This run uses the IHP SG13G2 PDK with a modified .lib file. The gates' delay, capacitance and power values were changed, so the results differ from those of the original IHP SG13G2. The other PDK files (.lef, .gds, wire RC) are unchanged.

**config.mk**
```make
export PLATFORM = ihp-sg13g2
export DESIGN_NAME = fp_add_sequencer
export DESIGN_NICKNAME = d
export VERILOG_FILES = /design/src/rtl/fp_add_sequencer.sv
export SDC_FILE = /design/constraint.sdc
export NUM_CORES = 1
export LEC_CHECK = 0
export BUFFER_PORTS_ARGS = -buffer_cell sg13g2_buf_2
export CORE_ASPECT_RATIO = 0.75
export CORE_MARGIN = 25
export CORE_UTILIZATION = 40
export CTS_BUF_LIST = sg13g2_buf_2 sg13g2_buf_4 sg13g2_buf_8
export CTS_CLUSTER_SIZE = 6
export DETAILED_ROUTE_END_ITERATION = 10
export LIB_FILES = /design/modified/sg13g2_stdcell_typ_1p20V_25C.lib
export SYNTH_ARGS = -nofsm -noshare
export SYNTH_HDL_FRONTEND = slang
export SYNTH_SLANG_ARGS = --single-unit
```
**constraint.sdc**
```tcl
create_clock -name clk -period 2.7 [get_ports clk]
set_input_delay 0.135 -clock clk [delete_from_list [all_inputs] [get_ports clk]]
set_output_delay 0.135 -clock clk [all_outputs]
set_load 0.02 [all_outputs]
```
**src/rtl/fp_add_sequencer.sv**
```systemverilog
`default_nettype none
// +----------------------------------------------------------------------------+
// | fp_add_sequencer: 4-deep operand FIFO feeding an external FP adder, with   |
// | IDLE/ISSUE/HOLD handshake. Optional FP_SEQ_SPECIAL_EN: Inf/NaN bypass.     |
// | Revision: 1.0                                                              |
// +----------------------------------------------------------------------------+
module fp_add_sequencer (
   input  logic        clk,
   input  logic        rst,
   input  logic        in_valid,
   output logic        in_ready,
   input  logic [31:0] in_a,
   input  logic [31:0] in_b,
   output logic [31:0] add_a,
   output logic [31:0] add_b,
   output logic        add_en,
   input  logic [31:0] add_sum,
   output logic        out_valid,
   input  logic        out_ready,
   output logic [31:0] out_sum,
   output logic        out_exc
);

   localparam int          DEPTH = 4;
   localparam logic [31:0] QNAN  = 32'h7FC0_0000;

   typedef enum logic [1:0] {
      IDLE  = 2'd0,
      ISSUE = 2'd1,
      HOLD  = 2'd2
   } state_t;

   state_t      state_q, state_d;
   logic [63:0] fifo_mem [DEPTH];
   logic [1:0]  wr_ptr_q, wr_ptr_d;
   logic [1:0]  rd_ptr_q, rd_ptr_d;
   logic [2:0]  count_q, count_d;
   logic [31:0] add_a_q, add_a_d;
   logic [31:0] add_b_q, add_b_d;
   logic [31:0] out_sum_q, out_sum_d;
   logic        out_exc_q, out_exc_d;
   logic        push;
   logic        pop;
   logic        special;

   // Gated by rst so nothing is accepted while reset is held.
   assign in_ready = ~rst & (count_q < 3'd4);
   assign push     = in_valid & in_ready;

`ifdef FP_SEQ_SPECIAL_EN
   assign special = (add_a_q[30:23] == 8'hFF) | (add_b_q[30:23] == 8'hFF);
`else
   assign special = 1'b0;
`endif

   always_comb begin
      state_d   = state_q;
      wr_ptr_d  = wr_ptr_q;
      rd_ptr_d  = rd_ptr_q;
      add_a_d   = add_a_q;
      add_b_d   = add_b_q;
      out_sum_d = out_sum_q;
      out_exc_d = out_exc_q;
      pop       = 1'b0;
      add_en    = 1'b0;

      case (state_q)
         IDLE: begin
            if (count_q != 3'd0) begin
               pop     = 1'b1;
               state_d = ISSUE;
            end
         end
         ISSUE: begin
            add_en    = ~special;
            out_sum_d = special ? QNAN : add_sum;
            out_exc_d = special;
            state_d   = HOLD;
         end
         HOLD: begin
            if (out_ready) begin
               if (count_q != 3'd0) begin
                  pop     = 1'b1;
                  state_d = ISSUE;
               end else begin
                  state_d = IDLE;
               end
            end
         end
         default: state_d = IDLE;
      endcase

      if (pop) begin
         {add_a_d, add_b_d} = fifo_mem[rd_ptr_q];
         rd_ptr_d           = rd_ptr_q + 2'd1;
      end
      if (push) begin
         wr_ptr_d = wr_ptr_q + 2'd1;
      end
      count_d = count_q + {2'b00, push} - {2'b00, pop};
   end

   always_ff @(posedge clk or posedge rst) begin
      if (rst) begin
         state_q   <= IDLE;
         wr_ptr_q  <= 2'd0;
         rd_ptr_q  <= 2'd0;
         count_q   <= 3'd0;
         add_a_q   <= 32'd0;
         add_b_q   <= 32'd0;
         out_sum_q <= 32'd0;
         out_exc_q <= 1'b0;
      end else begin
         state_q   <= state_d;
         wr_ptr_q  <= wr_ptr_d;
         rd_ptr_q  <= rd_ptr_d;
         count_q   <= count_d;
         add_a_q   <= add_a_d;
         add_b_q   <= add_b_d;
         out_sum_q <= out_sum_d;
         out_exc_q <= out_exc_d;
      end
   end

   // Storage needs no reset: entries are only read when count says they are live.
   always_ff @(posedge clk) begin
      if (push) begin
         fifo_mem[wr_ptr_q] <= {in_a, in_b};
      end
   end

   assign add_a     = add_a_q;
   assign add_b     = add_b_q;
   assign out_valid = (state_q == HOLD);
   assign out_sum   = out_sum_q;
   assign out_exc   = out_exc_q;

endmodule
`default_nettype wire

```
**ihp-sg13g2_excerpts/config.mk**
```make
# Excerpt of ihp-sg13g2/config.mk
# The design's config.mk overrides what is set with ?=.
export DONT_USE_CELLS += \
sg13g2_lgcp_1 \
sg13g2_sighold \
sg13g2_slgcp_1 \
sg13g2_dfrbp_2
export IO_PLACER_V ?= Metal2
export IO_PLACER_H ?= Metal3
export CORE_MARGIN ?= 17.5
export PLACE_DENSITY ?= 0.65
export MIN_ROUTING_LAYER    ?= Metal2
export MAX_ROUTING_LAYER    ?= Metal5
```
**ihp-sg13g2_excerpts/tech.lef**
```lef
# Excerpt of ihp-sg13g2/lef/sg13g2_tech.lef
LAYER Metal2
  TYPE ROUTING ;
  DIRECTION VERTICAL ;
  PITCH 0.48 ;
  WIDTH 0.20 ;
END Metal2
LAYER Metal3
  TYPE ROUTING ;
  DIRECTION HORIZONTAL ;
  PITCH 0.42 ;
  WIDTH 0.20 ;
END Metal3
LAYER Metal4
  TYPE ROUTING ;
  DIRECTION VERTICAL ;
  PITCH 0.48 ;
  WIDTH 0.20 ;
END Metal4
LAYER Metal5
  TYPE ROUTING ;
  DIRECTION HORIZONTAL ;
  PITCH 0.42 ;
  WIDTH 0.20 ;
END Metal5
# Excerpt of ihp-sg13g2/lef/sg13g2_stdcell.lef
SITE CoreSite
  CLASS CORE ;
  SIZE 0.48 BY 3.78 ;
END CoreSite
```
**ihp-sg13g2_excerpts/setRC.tcl**
```tcl
# Excerpt of ihp-sg13g2/setRC.tcl
# kohm/um and pF/um, for estimates until the routed wires are extracted.
set_layer_rc -layer Metal2 -resistance 2.53519E-03 -capacitance 1.69121E-04
set_layer_rc -layer Metal3 -resistance 1.54329E-03 -capacitance 1.82832E-04
set_layer_rc -layer Metal4 -resistance 6.31424E-04 -capacitance 1.66454E-04
set_layer_rc -layer Metal5 -resistance 6.84051E-04 -capacitance 8.57431E-05
set_wire_rc -signal -resistance 2.07259E-03 -capacitance 1.73072E-04
set_wire_rc -clock -resistance 2.48603E-03 -capacitance 1.44812E-04
```
**ihp-sg13g2_excerpts/modified/cells.lib**
```liberty
/* Modified .lib (not the original IHP SG13G2 values) */
/* An excerpt, not the whole library; the values are the modified ones that the flow read. Cells:
   for some kinds of gate, the type with the most instances after synthesis of run 1. Some cells of
   the worst setup path after layout of run 1 are included. Delay tables are given for some arcs of
   that path, cut to the rows and columns near its slews and loads. Where several tables fit an
   arc's edges, the slowest sets its delay; tables that set no delay on this path are left out.
   Further tables are examples, with their first few index points only. Other cells, attributes and
   tables are omitted. */
/* /design/modified/sg13g2_stdcell_typ_1p20V_25C.lib (modified) */
library (sg13g2_stdcell_typ_1p20V_25C) {
  delay_model : table_lookup;
  capacitive_load_unit (1,pf);
  leakage_power_unit : "1pW";
  time_unit : "1ns";
  voltage_unit : "1V";
  input_threshold_pct_fall : 50;
  input_threshold_pct_rise : 50;
  nom_voltage : 1.2;
  output_threshold_pct_fall : 50;
  output_threshold_pct_rise : 50;
  slew_lower_threshold_pct_fall : 20;
  slew_lower_threshold_pct_rise : 20;
  slew_upper_threshold_pct_fall : 80;
  slew_upper_threshold_pct_rise : 80;
  power_lut_template (POWER_7x7ds1) {
    variable_1 : input_transition_time;
    variable_2 : total_output_net_capacitance;
  }
  lu_table_template (TIMING_DELAY_7x7ds1) {
    variable_1 : input_net_transition;
    variable_2 : total_output_net_capacitance;
  }
  power_lut_template (passive_POWER_7x1ds1) {
    variable_1 : input_transition_time;
  }
  cell (sg13g2_a21o_1) {
    area : 12.7008;
    cell_leakage_power : 210.534;
    pin (X) {
      direction : "output";
      function : "((A1*A2)+B1)";
      timing () {
        related_pin : "A1";
        timing_sense : positive_unate;
        timing_type : combinational;
        cell_rise (TIMING_DELAY_7x7ds1) {
          index_1 ("0.0186, 0.0966");
          index_2 ("0.001, 0.0234");
          values ( \
            "0.0565381, 0.106022", \
            "0.0816501, 0.131221" \
          );
        }
      }
    }
    pin (A1) {
      direction : "input";
      capacitance : 0.00220124;
      rise_capacitance : 0.00219508;
      fall_capacitance : 0.0022074;
    }
    pin (A2) {
      direction : "input";
      capacitance : 0.00227395;
      rise_capacitance : 0.00230963;
      fall_capacitance : 0.00223826;
    }
    pin (B1) {
      direction : "input";
      capacitance : 0.00213162;
      rise_capacitance : 0.00218373;
      fall_capacitance : 0.00207952;
    }
  }
  cell (sg13g2_buf_1) {
    area : 7.2576;
    pin (X) {
      direction : "output";
      function : "A";
      timing () {
        related_pin : "A";
        timing_sense : positive_unate;
        timing_type : combinational;
        cell_rise (TIMING_DELAY_7x7ds1) {
          index_1 ("0.0966, 0.174, 0.3294, 0.6408, 1.263");
          index_2 ("0.039, 0.0648, 0.108");
          values ( \
            "0.173588, 0.238221, 0.346522", \
            "0.192909, 0.257651, 0.365807", \
            "0.221567, 0.286017, 0.394046", \
            "0.262905, 0.327273, 0.434901", \
            "0.322383, 0.386237, 0.49401" \
          );
        }
      }
    }
    pin (A) {
      direction : "input";
      capacitance : 0.00219549;
      rise_capacitance : 0.00222395;
      fall_capacitance : 0.00216703;
    }
  }
  cell (sg13g2_buf_8) {
    area : 23.5872;
    cell_leakage_power : 969.766;
    pin (X) {
      direction : "output";
      function : "A";
      internal_power () {
        related_pin : "A";
        rise_power (POWER_7x7ds1) {
          index_1 ("0.0186, 0.0966, 0.174");
          index_2 ("0.001, 0.1872");
          values ( \
            "0.067538, 0.0752622", \
            "0.0662076, 0.0715525", \
            "0.0670389, 0.0704338" \
          );
        }
      }
    }
    pin (A) {
      direction : "input";
      capacitance : 0.00830881;
      rise_capacitance : 0.00844758;
      fall_capacitance : 0.00817004;
    }
  }
  cell (sg13g2_dfrbpq_1) {
    area : 48.9888;
    cell_leakage_power : 1021.03;
    pin (Q) {
      direction : "output";
      function : "IQ";
      timing () {
        related_pin : "CLK";
        timing_sense : non_unate;
        timing_type : rising_edge;
        cell_rise (TIMING_DELAY_7x7ds1) {
          index_1 ("0.0186, 0.0966");
          index_2 ("0.0234, 0.039");
          values ( \
            "0.212694, 0.254277", \
            "0.249314, 0.291009" \
          );
        }
      }
    }
    pin (CLK) {
      direction : "input";
      capacitance : 0.00210496;
      rise_capacitance : 0.00225671;
      fall_capacitance : 0.00192791;
      internal_power () {
        rise_power (passive_POWER_7x1ds1) {
          index_1 ("0.0186, 0.0966");
          values ( \
            "0.0163493, 0.0157775" \
          );
        }
      }
    }
    pin (D) {
      direction : "input";
      capacitance : 0.00107891;
      rise_capacitance : 0.00107124;
      fall_capacitance : 0.00108659;
    }
    pin (RESET_B) {
      direction : "input";
      capacitance : 0.00386586;
      rise_capacitance : 0.00387341;
      fall_capacitance : 0.00385957;
    }
    ff (IQ,IQN) {
      clear : "RESET_B'";
      clocked_on : "CLK";
      next_state : "D";
    }
  }
  cell (sg13g2_inv_1) {
    area : 5.4432;
    cell_leakage_power : 74.9738;
    pin (Y) {
      direction : "output";
      function : "!(A)";
      timing () {
        related_pin : "A";
        timing_sense : negative_unate;
        timing_type : combinational;
        cell_rise (TIMING_DELAY_7x7ds1) {
          index_1 ("0.0186, 0.0966");
          index_2 ("0.001, 0.0234, 0.039");
          values ( \
            "0.0152179, 0.0628237, 0.0948214", \
            "0.0294767, 0.0942605, 0.127533" \
          );
        }
      }
    }
    pin (A) {
      direction : "input";
      capacitance : 0.00329757;
      rise_capacitance : 0.00335708;
      fall_capacitance : 0.00323807;
    }
  }
  cell (sg13g2_mux2_1) {
    area : 18.144;
    cell_leakage_power : 396.606;
    pin (X) {
      direction : "output";
      function : "(!S*A0)+(S*A1)";
      timing () {
        related_pin : "S";
        timing_sense : negative_unate;
        timing_type : combinational;
        when : "(A0 * !A1)";
        cell_fall (TIMING_DELAY_7x7ds1) {
          index_1 ("0.0966, 0.174");
          index_2 ("0.001, 0.0234");
          values ( \
            "0.110075, 0.152318", \
            "0.12369, 0.165858" \
          );
        }
      }
      internal_power () {
        related_pin : "S";
        rise_power (POWER_7x7ds1) {
          index_1 ("0.0186, 0.0966");
          index_2 ("0.001, 0.0234, 0.039");
          values ( \
            "0.0175182, 0.0182527, 0.0183058", \
            "0.0173419, 0.0180392, 0.0181519" \
          );
        }
      }
    }
    pin (A0) {
      direction : "input";
      capacitance : 0.00219663;
      rise_capacitance : 0.00223018;
      fall_capacitance : 0.00216308;
    }
    pin (A1) {
      direction : "input";
      capacitance : 0.00227884;
      rise_capacitance : 0.00231225;
      fall_capacitance : 0.00224543;
    }
    pin (S) {
      direction : "input";
      capacitance : 0.00398974;
      rise_capacitance : 0.00402631;
      fall_capacitance : 0.00395318;
    }
  }
  cell (sg13g2_nand2_1) {
    area : 7.2576;
    cell_leakage_power : 109.682;
    pin (Y) {
      direction : "output";
      function : "!(A*B)";
      timing () {
        related_pin : "A";
        timing_sense : negative_unate;
        timing_type : combinational;
        cell_rise (TIMING_DELAY_7x7ds1) {
          index_1 ("0.0186, 0.0966");
          index_2 ("0.001, 0.0234");
          values ( \
            "0.0236267, 0.0903347", \
            "0.0454538, 0.134694" \
          );
        }
      }
    }
    pin (A) {
      direction : "input";
      capacitance : 0.00277049;
      rise_capacitance : 0.00281053;
      fall_capacitance : 0.00273045;
    }
    pin (B) {
      direction : "input";
      capacitance : 0.002859;
      rise_capacitance : 0.00297219;
      fall_capacitance : 0.00274579;
    }
  }
  cell (sg13g2_nor2_1) {
    area : 7.2576;
    cell_leakage_power : 84.582;
    pin (Y) {
      direction : "output";
      function : "!(A+B)";
    }
    pin (A) {
      direction : "input";
      capacitance : 0.00249336;
      rise_capacitance : 0.00246999;
      fall_capacitance : 0.00251673;
    }
    pin (B) {
      direction : "input";
      capacitance : 0.00239363;
      rise_capacitance : 0.00245407;
      fall_capacitance : 0.00233318;
    }
  }
  cell (sg13g2_nor3_1) {
    area : 9.072;
    pin (Y) {
      direction : "output";
      function : "!(A+B+C)";
      timing () {
        related_pin : "B";
        timing_sense : negative_unate;
        timing_type : combinational;
        cell_fall (TIMING_DELAY_7x7ds1) {
          index_1 ("0.0186, 0.0966, 0.174");
          index_2 ("0.001, 0.0234");
          values ( \
            "0.022709, 0.0637529", \
            "0.0460901, 0.102434", \
            "0.0592504, 0.131725" \
          );
        }
      }
      timing () {
        related_pin : "C";
        timing_sense : negative_unate;
        timing_type : combinational;
        cell_rise (TIMING_DELAY_7x7ds1) {
          index_1 ("0.0186, 0.0966");
          index_2 ("0.0234, 0.039, 0.0648");
          values ( \
            "0.212399, 0.325789, 0.513004", \
            "0.236816, 0.35065, 0.538379" \
          );
        }
      }
    }
    pin (A) {
      direction : "input";
      capacitance : 0.002469;
      rise_capacitance : 0.00243551;
      fall_capacitance : 0.00250249;
    }
    pin (B) {
      direction : "input";
      capacitance : 0.00247825;
      rise_capacitance : 0.00247037;
      fall_capacitance : 0.00248614;
    }
    pin (C) {
      direction : "input";
      capacitance : 0.00237698;
      rise_capacitance : 0.00244047;
      fall_capacitance : 0.0023135;
    }
  }
  cell (sg13g2_o21ai_1) {
    area : 9.072;
    cell_leakage_power : 129.173;
    pin (Y) {
      direction : "output";
      function : "!((A1+A2)*B1)";
      timing () {
        related_pin : "A1";
        timing_sense : negative_unate;
        timing_type : combinational;
        cell_rise (TIMING_DELAY_7x7ds1) {
          index_1 ("0.0186, 0.0966, 0.174");
          index_2 ("0.001, 0.0234");
          values ( \
            "0.0621626, 0.207973", \
            "0.0886739, 0.23811", \
            "0.105912, 0.263901" \
          );
        }
      }
    }
    pin (A1) {
      direction : "input";
      capacitance : 0.00262981;
      rise_capacitance : 0.00270206;
      fall_capacitance : 0.00255756;
    }
    pin (A2) {
      direction : "input";
      capacitance : 0.00260567;
      rise_capacitance : 0.00275148;
      fall_capacitance : 0.00245985;
    }
    pin (B1) {
      direction : "input";
      capacitance : 0.00250351;
      rise_capacitance : 0.0025737;
      fall_capacitance : 0.00243332;
    }
  }
  cell (sg13g2_tiehi) {
    area : 7.2576;
    cell_leakage_power : 107.422;
    pin (L_HI) {
      direction : "output";
      function : "1";
    }
  }
  cell (sg13g2_xnor2_1) {
    area : 14.5152;
    cell_leakage_power : 319.418;
    pin (Y) {
      direction : "output";
      function : "!(A^B)";
      timing () {
        related_pin : "A";
        timing_sense : non_unate;
        timing_type : combinational;
        cell_rise (TIMING_DELAY_7x7ds1) {
          index_1 ("0.0186, 0.0966, 0.174");
          index_2 ("0.001, 0.0234, 0.039");
          values ( \
            "0.0369893, 0.126762, 0.187916", \
            "0.0557177, 0.148636, 0.210038", \
            "0.0673521, 0.16753, 0.229461" \
          );
        }
      }
    }
    pin (A) {
      direction : "input";
      capacitance : 0.00500339;
      rise_capacitance : 0.00503293;
      fall_capacitance : 0.00497385;
    }
    pin (B) {
      direction : "input";
      capacitance : 0.0045286;
      rise_capacitance : 0.00454755;
      fall_capacitance : 0.00450964;
    }
  }
}
```
Results with the modified .lib:
== Use of the excerpt's cells after synthesis of run 1 ==
Instances and area
  dfrbpq_1: number 361, area of all instances 17685.0 µm²
  mux2_1: number 354, area of all instances 6423.0 µm²
  buf_8: number 26, area of all instances 613.3 µm²
  buf_1: number 7, area of all instances 50.8 µm²
  o21ai_1: number 4, area of all instances 36.3 µm²
  nor2_1: number 4, area of all instances 29.0 µm²
  xnor2_1: number 3, area of all instances 43.5 µm²
  nand2_1: number 3, area of all instances 21.8 µm²
  nor3_1: number 2, area of all instances 18.1 µm²
  inv_1: number 2, area of all instances 10.9 µm²
  a21o_1: number 1, area of all instances 12.7 µm²
  tiehi: number 1, area of all instances 7.3 µm²
  types not in the excerpt (14): number 104, area of all instances 3086.3 µm²
  all cells: number 872, area of all instances 28037.9 µm²

== Worst setup path after layout of run 1, arc by arc ==
Extracted parasitics: loads include the wires, and delays are computed at the effective capacitance, not at the whole load.
Start of the path
  kind: reg2reg
  launch clock arrival: 0.2909 ns
Arc by arc
  dfrbpq_1: timing arc CLK->Q, edge in and out rise->rise, wire delay to the input 0.0000 ns, input slew 0.0239 ns, output load 0.0349 pF, arc delay 0.2455 ns, output arrival 0.5364 ns
  nor3_1: timing arc B->Y, edge in and out rise->fall, wire delay to the input 0.0005 ns, input slew 0.1409 ns, output load 0.0028 pF, arc delay 0.0588 ns, output arrival 0.5957 ns
  nor3_1: timing arc C->Y, edge in and out fall->rise, wire delay to the input 0.0000 ns, input slew 0.0366 ns, output load 0.0467 pF, arc delay 0.3864 ns, output arrival 0.9821 ns
  buf_1: timing arc A->X, edge in and out rise->rise, wire delay to the input 0.0022 ns, input slew 0.4971 ns, output load 0.0470 pF, arc delay 0.2633 ns, output arrival 1.2476 ns
  buf_1: timing arc A->X, edge in and out rise->rise, wire delay to the input 0.0012 ns, input slew 0.1781 ns, output load 0.0461 pF, arc delay 0.2111 ns, output arrival 1.4599 ns
  mux2_1: timing arc S->X, edge in and out rise->fall, wire delay to the input 0.0008 ns, input slew 0.1738 ns, output load 0.0039 pF, arc delay 0.1290 ns, output arrival 1.5897 ns
End of the path
  arrival: 1.5897 ns
  data required time: 2.8782 ns
  path slack: 1.2885 ns

Results with the modified .lib:
==> results of run 1 <==
[worst paths after layout]
path	startpoint	slack (ps)	cells after the start	endpoint
max in group asynchronous	rst	1620	7	out_sum[19]
hold / removal	in_valid	80	4	wr_ptr_q[1]
min in group asynchronous	rst	90	2	add_b[24]
setup / recovery	count_q[2]	1290	5	add_a[8]
setup reg to reg	count_q[2]	1290	5	add_a[8]
hold reg to reg	fifo_mem[0][61]	260	1	fifo_mem[0][61]
[metrics by stage]
step           total power, mW  area, sq um  cells  hold slack [ps]  worst slack, ps
5_1_grt                   31.4        34800   1545             36.5             1030
2_1_floorplan             23.4        29900   1127              228              928
4_1_cts                   30.6        34800   1545             34.3             1070
6_report                  30.5        34800   1545             77.0             1290
3_5_place_dp              25.1        31300   1366              255             1080
3_3_place_gp              25.0        31300   1366              254             1200
[routing by layer]
metal	global-route usage, %	vias to the layer above	part of all wire (%)
Metal5	0	-	0
Metal4	0	0	0.26
Metal3	12.3	19	50
Metal2	14.8	3901	50
Metal1	-	4676	-
[layout by cell type (no fill, tap or decap), types with 3 or more instances in the layout]
cell / instances
dfrbpq_1: 361
mux2_1: 354
tiehi: 256
buf_2: 199
dlygate4sd3_1: 96
buf_1: 95
buf_8: 82
mux4_1: 64
nor2_1: 4
o21ai_1: 4
nor2b_1: 3
xor2_1: 3
xnor2_1: 3
nand2_1: 3
[worst max-delay path: stages (launching register included)]
cell and delay, ps:
dfrbpq_1 250, nor3_1 60, nor3_1 390, buf_1 260, buf_1 210, mux2_1 130
[area by class of cell]
type / instances / area (sq um) / share of cell area (%)
sequential: 361 / 17700 / 50.8
multi-input combinational: 450 / 9210 / 26.5
timing repair buffer: 391 / 4080 / 11.7
clock buffer: 83 / 1940 / 5.58
tie: 257 / 1870 / 5.36
inverter: 3 / 18.1 / 0.0521
[power groups by stage]
| stage | clock, mW | sequential (mW) | combinational, mW |
|---|---|---|---|
| floorplan | 0 | 16.9 | 6.53 |
| global placement | 0 | 16.8 | 8.18 |
| global route | 5.70 | 16.9 | 8.78 |
| detailed placement | 0 | 16.8 | 8.25 |
| finish | 5.42 | 16.7 | 8.32 |
| CTS | 5.46 | 16.8 | 8.42 |
[flip-flops by register name, indices dropped and copies added, names as in the netlist]
signal	flops
wr_ptr_q	2
state_q	2
count_q	3
out_sum	32
add_a	32
rd_ptr_q	2
add_b	32
fifo_mem	256
[synthesized netlist by cell type]
cell type,count,area (sq um)
buf_2,14,127
tielo,1,7.26
o21ai_1,4,36.3
nand3_1,2,18.1
inv_1,2,10.9
buf_16,6,272
buf_8,26,613
nor2_1,4,29.0
dfrbpq_1,361,17700
xor2_1,3,43.5
nand2b_1,1,9.07
a21oi_1,1,9.07
buf_1,7,50.8
xnor2_1,3,43.5
buf_4,3,43.5
mux4_1,64,2440
nor3_2,2,32.7
nand2_1,3,21.8
nor3_1,2,18.1
inv_2,1,7.26
nor4_2,1,21.8
nor2b_1,3,27.2
nand2b_2,2,29.0
a21o_1,1,12.7
tiehi,1,7.26
mux2_1,354,6420
[repair_timing]
item	in CTS	in global routing
hold buffers	96	0
endpoints found under the hold margin	288	0
gates resized for setup	0	0
[cell families after synthesis]
logic type / count (synthesis) / share of synthesized area, %
flops: 361 / 63.1
xor+xnor: 6 / 0.311
other cells: 2 / 0.0518
simple gates: 20 / 0.738
buf+inv: 59 / 4.01
mux: 418 / 31.6
compound gates: 6 / 0.207
==> impl_metrics.csv, run 1 <==
group,metric,value,unit
floorplanning,coreArea,69100,sq um
finish,final_nets,1642,
clock_network,h-tree-depth,4,
clock_network,cts_buffer_depth,3,
finish,syn2layout_area_growth,24.1,%
grt,grt_pass1_vias,10008,
run,maxCapViolations,0,
setup_path,worstPathArrival,1590,ps
timing,slew_violations,0,
timing,relSlewSlack,80.2,%
setup_path,path_class,"flip-flop to flip-flop",
timing,grt_setup_unrepaired,"false",
clock_network,postCtsSetupRepairBufs,0,
power_and_ir_drop,power.share.clock,17.8,%
grt,grt_first_pass_wirelength,76.2,mm
floorplanning,rows,60,
route,viasPerCell,5.56,
route,firstDrtPassIters,4,
run_status,status,"complete, but fails checks",
placed_design,gp_congestion,0.548,
power_and_ir_drop,powerDensity,875,nW/um^2
synth,synth_cell_types,26,
floorplanning,tap_cells,0,
setup_path,worst-path-max-fanout,8,
finish,fillers,3630,
placed_design,dp_hpwl,37.8,mm
synth,yosys_warnings,1,
setup_path,critPathRequiredTime,2880,ps
route,routed-wl-metal3,25.4,mm
grt,overflow,0,
timing,finalCritPeriodShare,52.3,%
finish,drive_gt1_share,18.7,%
clock_network,clock_latency,300,ps
route,drc,0,
grt,grt_start_max_net_pins,17,
power_and_ir_drop,internal-power,26.5,mW
route,drt_iter0_drc,280,
timing,finalHoldViolCount,0,
finish,fin_util,50.4,%
finish,antenna_cells,0,
floorplanning,die_w,356,um
route,wl_per_cell,33.2,um
clock_network,tritoncts,"built",
timing,fin_skew,8.30,ps
clock_network,cts.sinks,361,
setup_path,start_kind,"flip-flop",
timing,drv_fanout,1,
power_and_ir_drop,switching_power,4.01,mW
clock_network,cts_root_buf,"buf_8",
setup_path,end_kind,"flip-flop",
synth,avgSynthCellArea,32.2,sq um
route,vias,8596,
route,wl_metal4,134,um
power_and_ir_drop,irDropWorstVdd,9.58,mV
min_path,hp-class,"input pin to flip-flop",
route,wirelength,51.2,mm
route,ant_nets,0,
power_and_ir_drop,leakage,4390,nW
synth,synth_area,28000,sq um
synth,ys_seq_area_share,63.1,%
timing,tightest_slew,497,ps
timing,layout_min_cycle_time,1410,ps
route,drt-metal2-wl,25.7,mm
run_status,violations,"max-fanout violations",
timing,finalSetupViolations,0,
clock_network,clkTransAtPathRegs,20,ps
floorplanning,io_pins,200,
grt,antenna_found_initial,0,
placed_design,port_buffers,198,
power_and_ir_drop,seqPwrFrac,54.9,%
timing,tns,0,ps
synth,syn_inst,872,
floorplanning,die_h,279,um
timing,clock.fmax,0.708,GHz
floorplanning,start_util,40.6,%
clock_network,cts_buffers,78,
power_and_ir_drop,pwr-share-comb,27.3,%
synth,ys_ff_latch,361,
grt,grt.total_usage,6.71,%
floorplanning,dieArea,99300,sq um
power_and_ir_drop,switching_share,13.1,%
(Power assumes the default switching activity.)
==> inputs of run 2 (changes only) <==
Clock period 2.7 ns to 1.4 ns, I/O delays scaled along.
Results with the modified .lib:
==> impl_metrics.csv, run 2 (same netlist as run 1, synthesis figures left out) <==
group,metric,value,unit
timing,grt_setup_unrepaired,"false",
setup_path,worst-path-max-fanout,8,
clock_network,cts.sinks,361,
timing,drv_fanout,1,
route,drc,0,
grt,antenna_found_initial,0,
route,wl_per_cell,32.7,um
route,ant_nets,0,
finish,syn2layout_area_growth,25.0,%
timing,relSlewSlack,86.4,%
timing,hold_ws,82.3,ps
floorplanning,rows,60,
route,firstDrtPassIters,4,
power_and_ir_drop,seqPwrFrac,54.7,%
grt,grt_pass1_vias,10310,
setup_path,timing.reg2reg.setup_slack,150,ps
route,vias,8738,
setup_path,end_kind,"flip-flop",
floorplanning,die_w,356,um
timing,layout_min_cycle_time,1250,ps
grt,grt_first_pass_wirelength,76.9,mm
setup_path,path_class,"flip-flop to flip-flop",
finish,drive_gt1_share,20.2,%
grt,overflow,0,
clock_network,postCtsSetupRepairBufs,0,
finish,top_register,"fifo_mem",
grt,grt.total_usage,6.71,%
finish,final_nets,1658,
clock_network,cts_buffer_depth,3,
power_and_ir_drop,switching_power,7.68,mW
min_path,hp-class,"input pin to flip-flop",
floorplanning,start_util,40.6,%
timing,slew_violations,0,
run_status,violations,"max-fanout violations",
power_and_ir_drop,switching_share,13.0,%
clock_network,cts_buffers,78,
clock_network,tritoncts,"built",
finish,antenna_cells,0,
timing,finalHoldViolCount,0,
setup_path,start_kind,"flip-flop",
floorplanning,dieArea,99300,sq um
route,routed-wl-metal3,25.6,mm
floorplanning,tap_cells,0,
timing,tightest_slew,341,ps
clock_network,hold_buffers,98,
timing,finalCritPeriodShare,89.2,%
setup_path,critPathRequiredTime,1580,ps
clock_network,clkTransAtPathRegs,20,ps
power_and_ir_drop,irDropWorstVdd,21.8,mV
run,maxCapViolations,0,
power_and_ir_drop,power.share.clock,17.6,%
floorplanning,die_h,279,um
grt,grt_start_max_net_pins,17,
placed_design,port_buffers,198,
floorplanning,io_pins,200,
timing,tns,0,ps
timing,clock.fmax,0.800,GHz
clock_network,cts_root_buf,"buf_8",
run_status,status,"complete, but fails checks",
timing,fin_skew,6.88,ps
timing,finalSetupViolations,0,
setup_path,worstPathArrival,1430,ps
route,drt-metal2-wl,25.2,mm
power_and_ir_drop,pwr-share-comb,27.7,%
finish,largest_reg_flops,256,
power_and_ir_drop,powerDensity,1680,nW/um^2
route,wirelength,51.1,mm
route,wl_metal4,175,um
finish,final_cell_mix,"361 x dfrbpq_1, 354 x mux2_1, 256 x tiehi",
clock_network,cts_resized,0,
floorplanning,coreArea,69100,sq um
placed_design,dp_hpwl,37.7,mm
power_and_ir_drop,leakage,4380,nW
route,drt_iter0_drc,229,
placed_design,gp_congestion,0.548,
clock_network,h-tree-depth,4,
clock_network,clock_latency,290,ps
power_and_ir_drop,internal-power,51.3,mW
route,viasPerCell,5.60,
finish,layout_commonest_cell,"dfrbpq_1",
run 2: changes by cell type in the layout (fill, tap and decap cells not counted):
cell / before / now
buf_4: 2 / 5
buf_1: 95 / 83
inv_1: 2 / 1
dlygate4sd3_1: 96 / 98
buf_2: 199 / 219
inv_2: 1 / 2
buf_8: 82 / 85
run 2: area by class of cell:
| cell class | instances | area [sq um] |
|---|---|---|
| Clock buffer | 83 | 1940 |
| Fill cell | 3590 | 34100 |
| Inverter | 3 | 20.0 |
| Multi-Input combinational cell | 450 | 9210 |
| Sequential cell | 361 | 17700 |
| Tie cell | 257 | 1870 |
| Timing Repair Buffer | 407 | 4320 |
run 2: stage by stage:
stage	worst slack (ps)	cells	total power, mW	instance area [sq um]	utilization (%)
floorplan	198	1127	45.1	29900	-
global placement	168	1380	48.4	31500	45.6
detailed placement	116	1380	48.6	31500	45.6
CTS	109	1561	59.4	35100	50.7
global route	45.8	1561	60.8	35100	50.7
finish	151	1561	59.0	35100	50.7
run 2: layer usage:
metal   track usage [%]  share of wire (%)  vias to the layer above
Metal1                -                  -                     4725
Metal4           0.0602               0.34                        0
Metal2             14.5                 49                     3996
Metal5                0                  0                        -
Metal3             12.4                 50                       17
run 2: power by group through the flow:
stage                     sequential, mW  combinational (mW)  clock (mW)
after global routing                32.7                17.2        10.9
after global placement              32.3                16.1           0
after CTS                           32.3                16.6        10.5
after floorplan                     32.5                12.6           0
final                               32.2                16.4        10.4
after detailed placement            32.4                16.2           0
run 2: worst paths after layout:
check / from / to / cells past startpoint
hold / removal: rst / wr_ptr_q[1] / 4
setup reg to reg: count_q[2] / add_b[10] / 5
min in group asynchronous: rst / out_sum[8] / 3
hold reg to reg: fifo_mem[3][57] / fifo_mem[3][57] / 1
setup / recovery: count_q[2] / add_b[10] / 5
max in group asynchronous: rst / add_b[11] / 5
run 2: critical path, stage by stage, from the launching register on:
cell,delay (ps)
dfrbpq_1,250
nor3_1,70
nor3_1,280
buf_4,210
buf_1,200
mux2_1,130
==> inputs of run 3 (changes only) <==
Settings changed: CELL_PAD_IN_SITES_DETAIL_PLACEMENT from default to 1, CELL_PAD_IN_SITES_GLOBAL_PLACEMENT from default to 1, PLACE_DENSITY_LB_ADDON from default to 0.1.
Results with the modified .lib:
==> impl_metrics.csv, run 3 (same netlist as run 1, synthesis figures left out) <==
group,metric,value,unit
route,viasPerCell,5.59,
setup_path,reg2reg_from,"count_q[2]",
route,drt_iter0_drc,224,
power_and_ir_drop,irDropWorstVdd,15.5,mV
grt,grt_first_pass_wirelength,79.2,mm
timing,fin_skew,6.22,ps
run,maxCapViolations,0,
finish,layout_commonest_cell,"dfrbpq_1",
finish,top_register,"fifo_mem",
floorplanning,rows,60,
timing,slew_violations,0,
route,ant_nets,0,
power_and_ir_drop,seqPwrFrac,54.7,%
finish,antenna_cells,0,
floorplanning,start_util,40.6,%
grt,antenna_found_initial,0,
clock_network,clkTransAtPathRegs,20,ps
floorplanning,coreArea,69100,sq um
setup_path,path_class,"flip-flop to output port",
timing,finalCritPeriodShare,85.6,%
setup_path,end_kind,"output port",
timing,tns,0,ps
route,wl_per_cell,33.8,um
setup_path,worstPathArrival,1130,ps
floorplanning,dieArea,99300,sq um
clock_network,cts_buffers,78,
clock_network,cts_root_buf,"buf_8",
power_and_ir_drop,leakage,4140,nW
power_and_ir_drop,power.share.clock,17.6,%
grt,grt_start_max_net_pins,17,
power_and_ir_drop,p_total,59.0,mW
finish,final_nets,1657,
placed_design,dp_hpwl,39.5,mm
run_status,violations,"max-fanout violations",
grt,grt.total_usage,6.96,%
route,drc,0,
min_path,min_from,"in_valid",
timing,layout_min_cycle_time,1200,ps
timing,grt_setup_unrepaired,"false",
power_and_ir_drop,switching_share,13.1,%
power_and_ir_drop,powerDensity,1690,nW/um^2
placed_design,gp_congestion,0.542,
floorplanning,die_w,356,um
timing,tightest_slew,237,ps
setup_path,worst-path-max-fanout,8,
timing,finalSetupViolations,0,
setup_path,start_kind,"flip-flop",
clock_network,clock_latency,290,ps
route,firstDrtPassIters,4,
finish,largest_reg_flops,256,
clock_network,cts_resized,0,
floorplanning,io_pins,200,
timing,drv_fanout,1,
route,wirelength,52.7,mm
setup_path,critPathRequiredTime,1330,ps
floorplanning,die_h,279,um
clock_network,cts.sinks,361,
min_path,hp-class,"input pin to flip-flop",
finish,drive_gt1_share,21.5,%
route,vias,8714,
clock_network,tritoncts,"built",
timing,relSlewSlack,90.5,%
clock_network,cts_buffer_depth,3,
finish,syn2layout_area_growth,25.0,%
finish,final_cell_mix,"361 x dfrbpq_1, 354 x mux2_1, 256 x tiehi",
floorplanning,tap_cells,0,
grt,grt_pass1_vias,10264,
setup_path,crit_start,"state_q[0]",
clock_network,h-tree-depth,4,
run_status,status,"complete, but fails checks",
finish,fillers,4048,
power_and_ir_drop,switching_power,7.74,mW
power_and_ir_drop,internal-power,51.3,mW
timing,clock.fmax,0.834,GHz
grt,overflow,0,
placed_design,port_buffers,198,
power_and_ir_drop,pwr-share-comb,27.7,%
timing,finalHoldViolCount,0,
-- run 3: metrics by stage --
step | instances | setup WS, ps | util, % | area [sq um] | hold slack, ps
6_report | 1560 | 201 | 50.7 | 35000 | 39.8
4_1_cts | 1560 | 119 | 50.7 | 35000 | 8.14
2_1_floorplan | 1127 | 198 | - | 29900 | 163
5_1_grt | 1560 | 39.7 | 50.7 | 35000 | 14.2
3_3_place_gp | 1380 | 246 | 45.6 | 31500 | 218
3_5_place_dp | 1380 | 239 | 45.6 | 31500 | 220
-- run 3: final timing paths --
kind | end | slack (ps) | depth (start not counted)
max | add_en | 200 | 4
min | wr_ptr_q[1] | 40 | 4
max reg2reg | add_b[25] | 230 | 6
min reg2reg | fifo_mem[0][50] | 260 | 1
max in group asynchronous | add_b[10] | 260 | 7
min in group asynchronous | count_q[1] | 390 | 3
-- run 3: cell type report --
cell class              count  area, sq um  area share (%)
clock buffers              83         1940            5.55
flip-flops and latches    361        17700            50.5
multi-input cells         450         9210            26.3
inverters                   3         20.0          0.0570
tie cells                 257         1870            5.32
repair buffers            406         4310            12.3
-- run 3: repair_timing --
action	4_1_cts	5_1_grt
setup buffers	0	0
hold buffers	97	0
hold endpoints to repair	293	0
-- run 3: layer usage --
metal | track usage [%] | share of wire (%) | wire length [um]
Metal2 | 15.3 | 50 | 26400
Metal3 | 12.8 | 50 | 26200
Metal4 | 0 | 0.15 | 80
Metal5 | 0 | 0 | 0
-- run 3: worst max-delay path, stage by stage (launching register included) --
cell and delay (ps):
dfrbpq_1 220, nor2b_1 180, buf_1 130, buf_1 170, buf_2 140
-- run 3: power by group through the flow --
stage / Combinational, mW / Clock (mW) / Sequential [mW]
2_1_floorplan: 12.6 / 0 / 32.5
3_3_place_gp: 16.1 / 0 / 32.5
3_5_place_dp: 16.3 / 0 / 32.5
4_1_cts: 16.6 / 10.5 / 32.4
5_1_grt: 17.3 / 11.0 / 32.7
6_report: 16.4 / 10.4 / 32.3
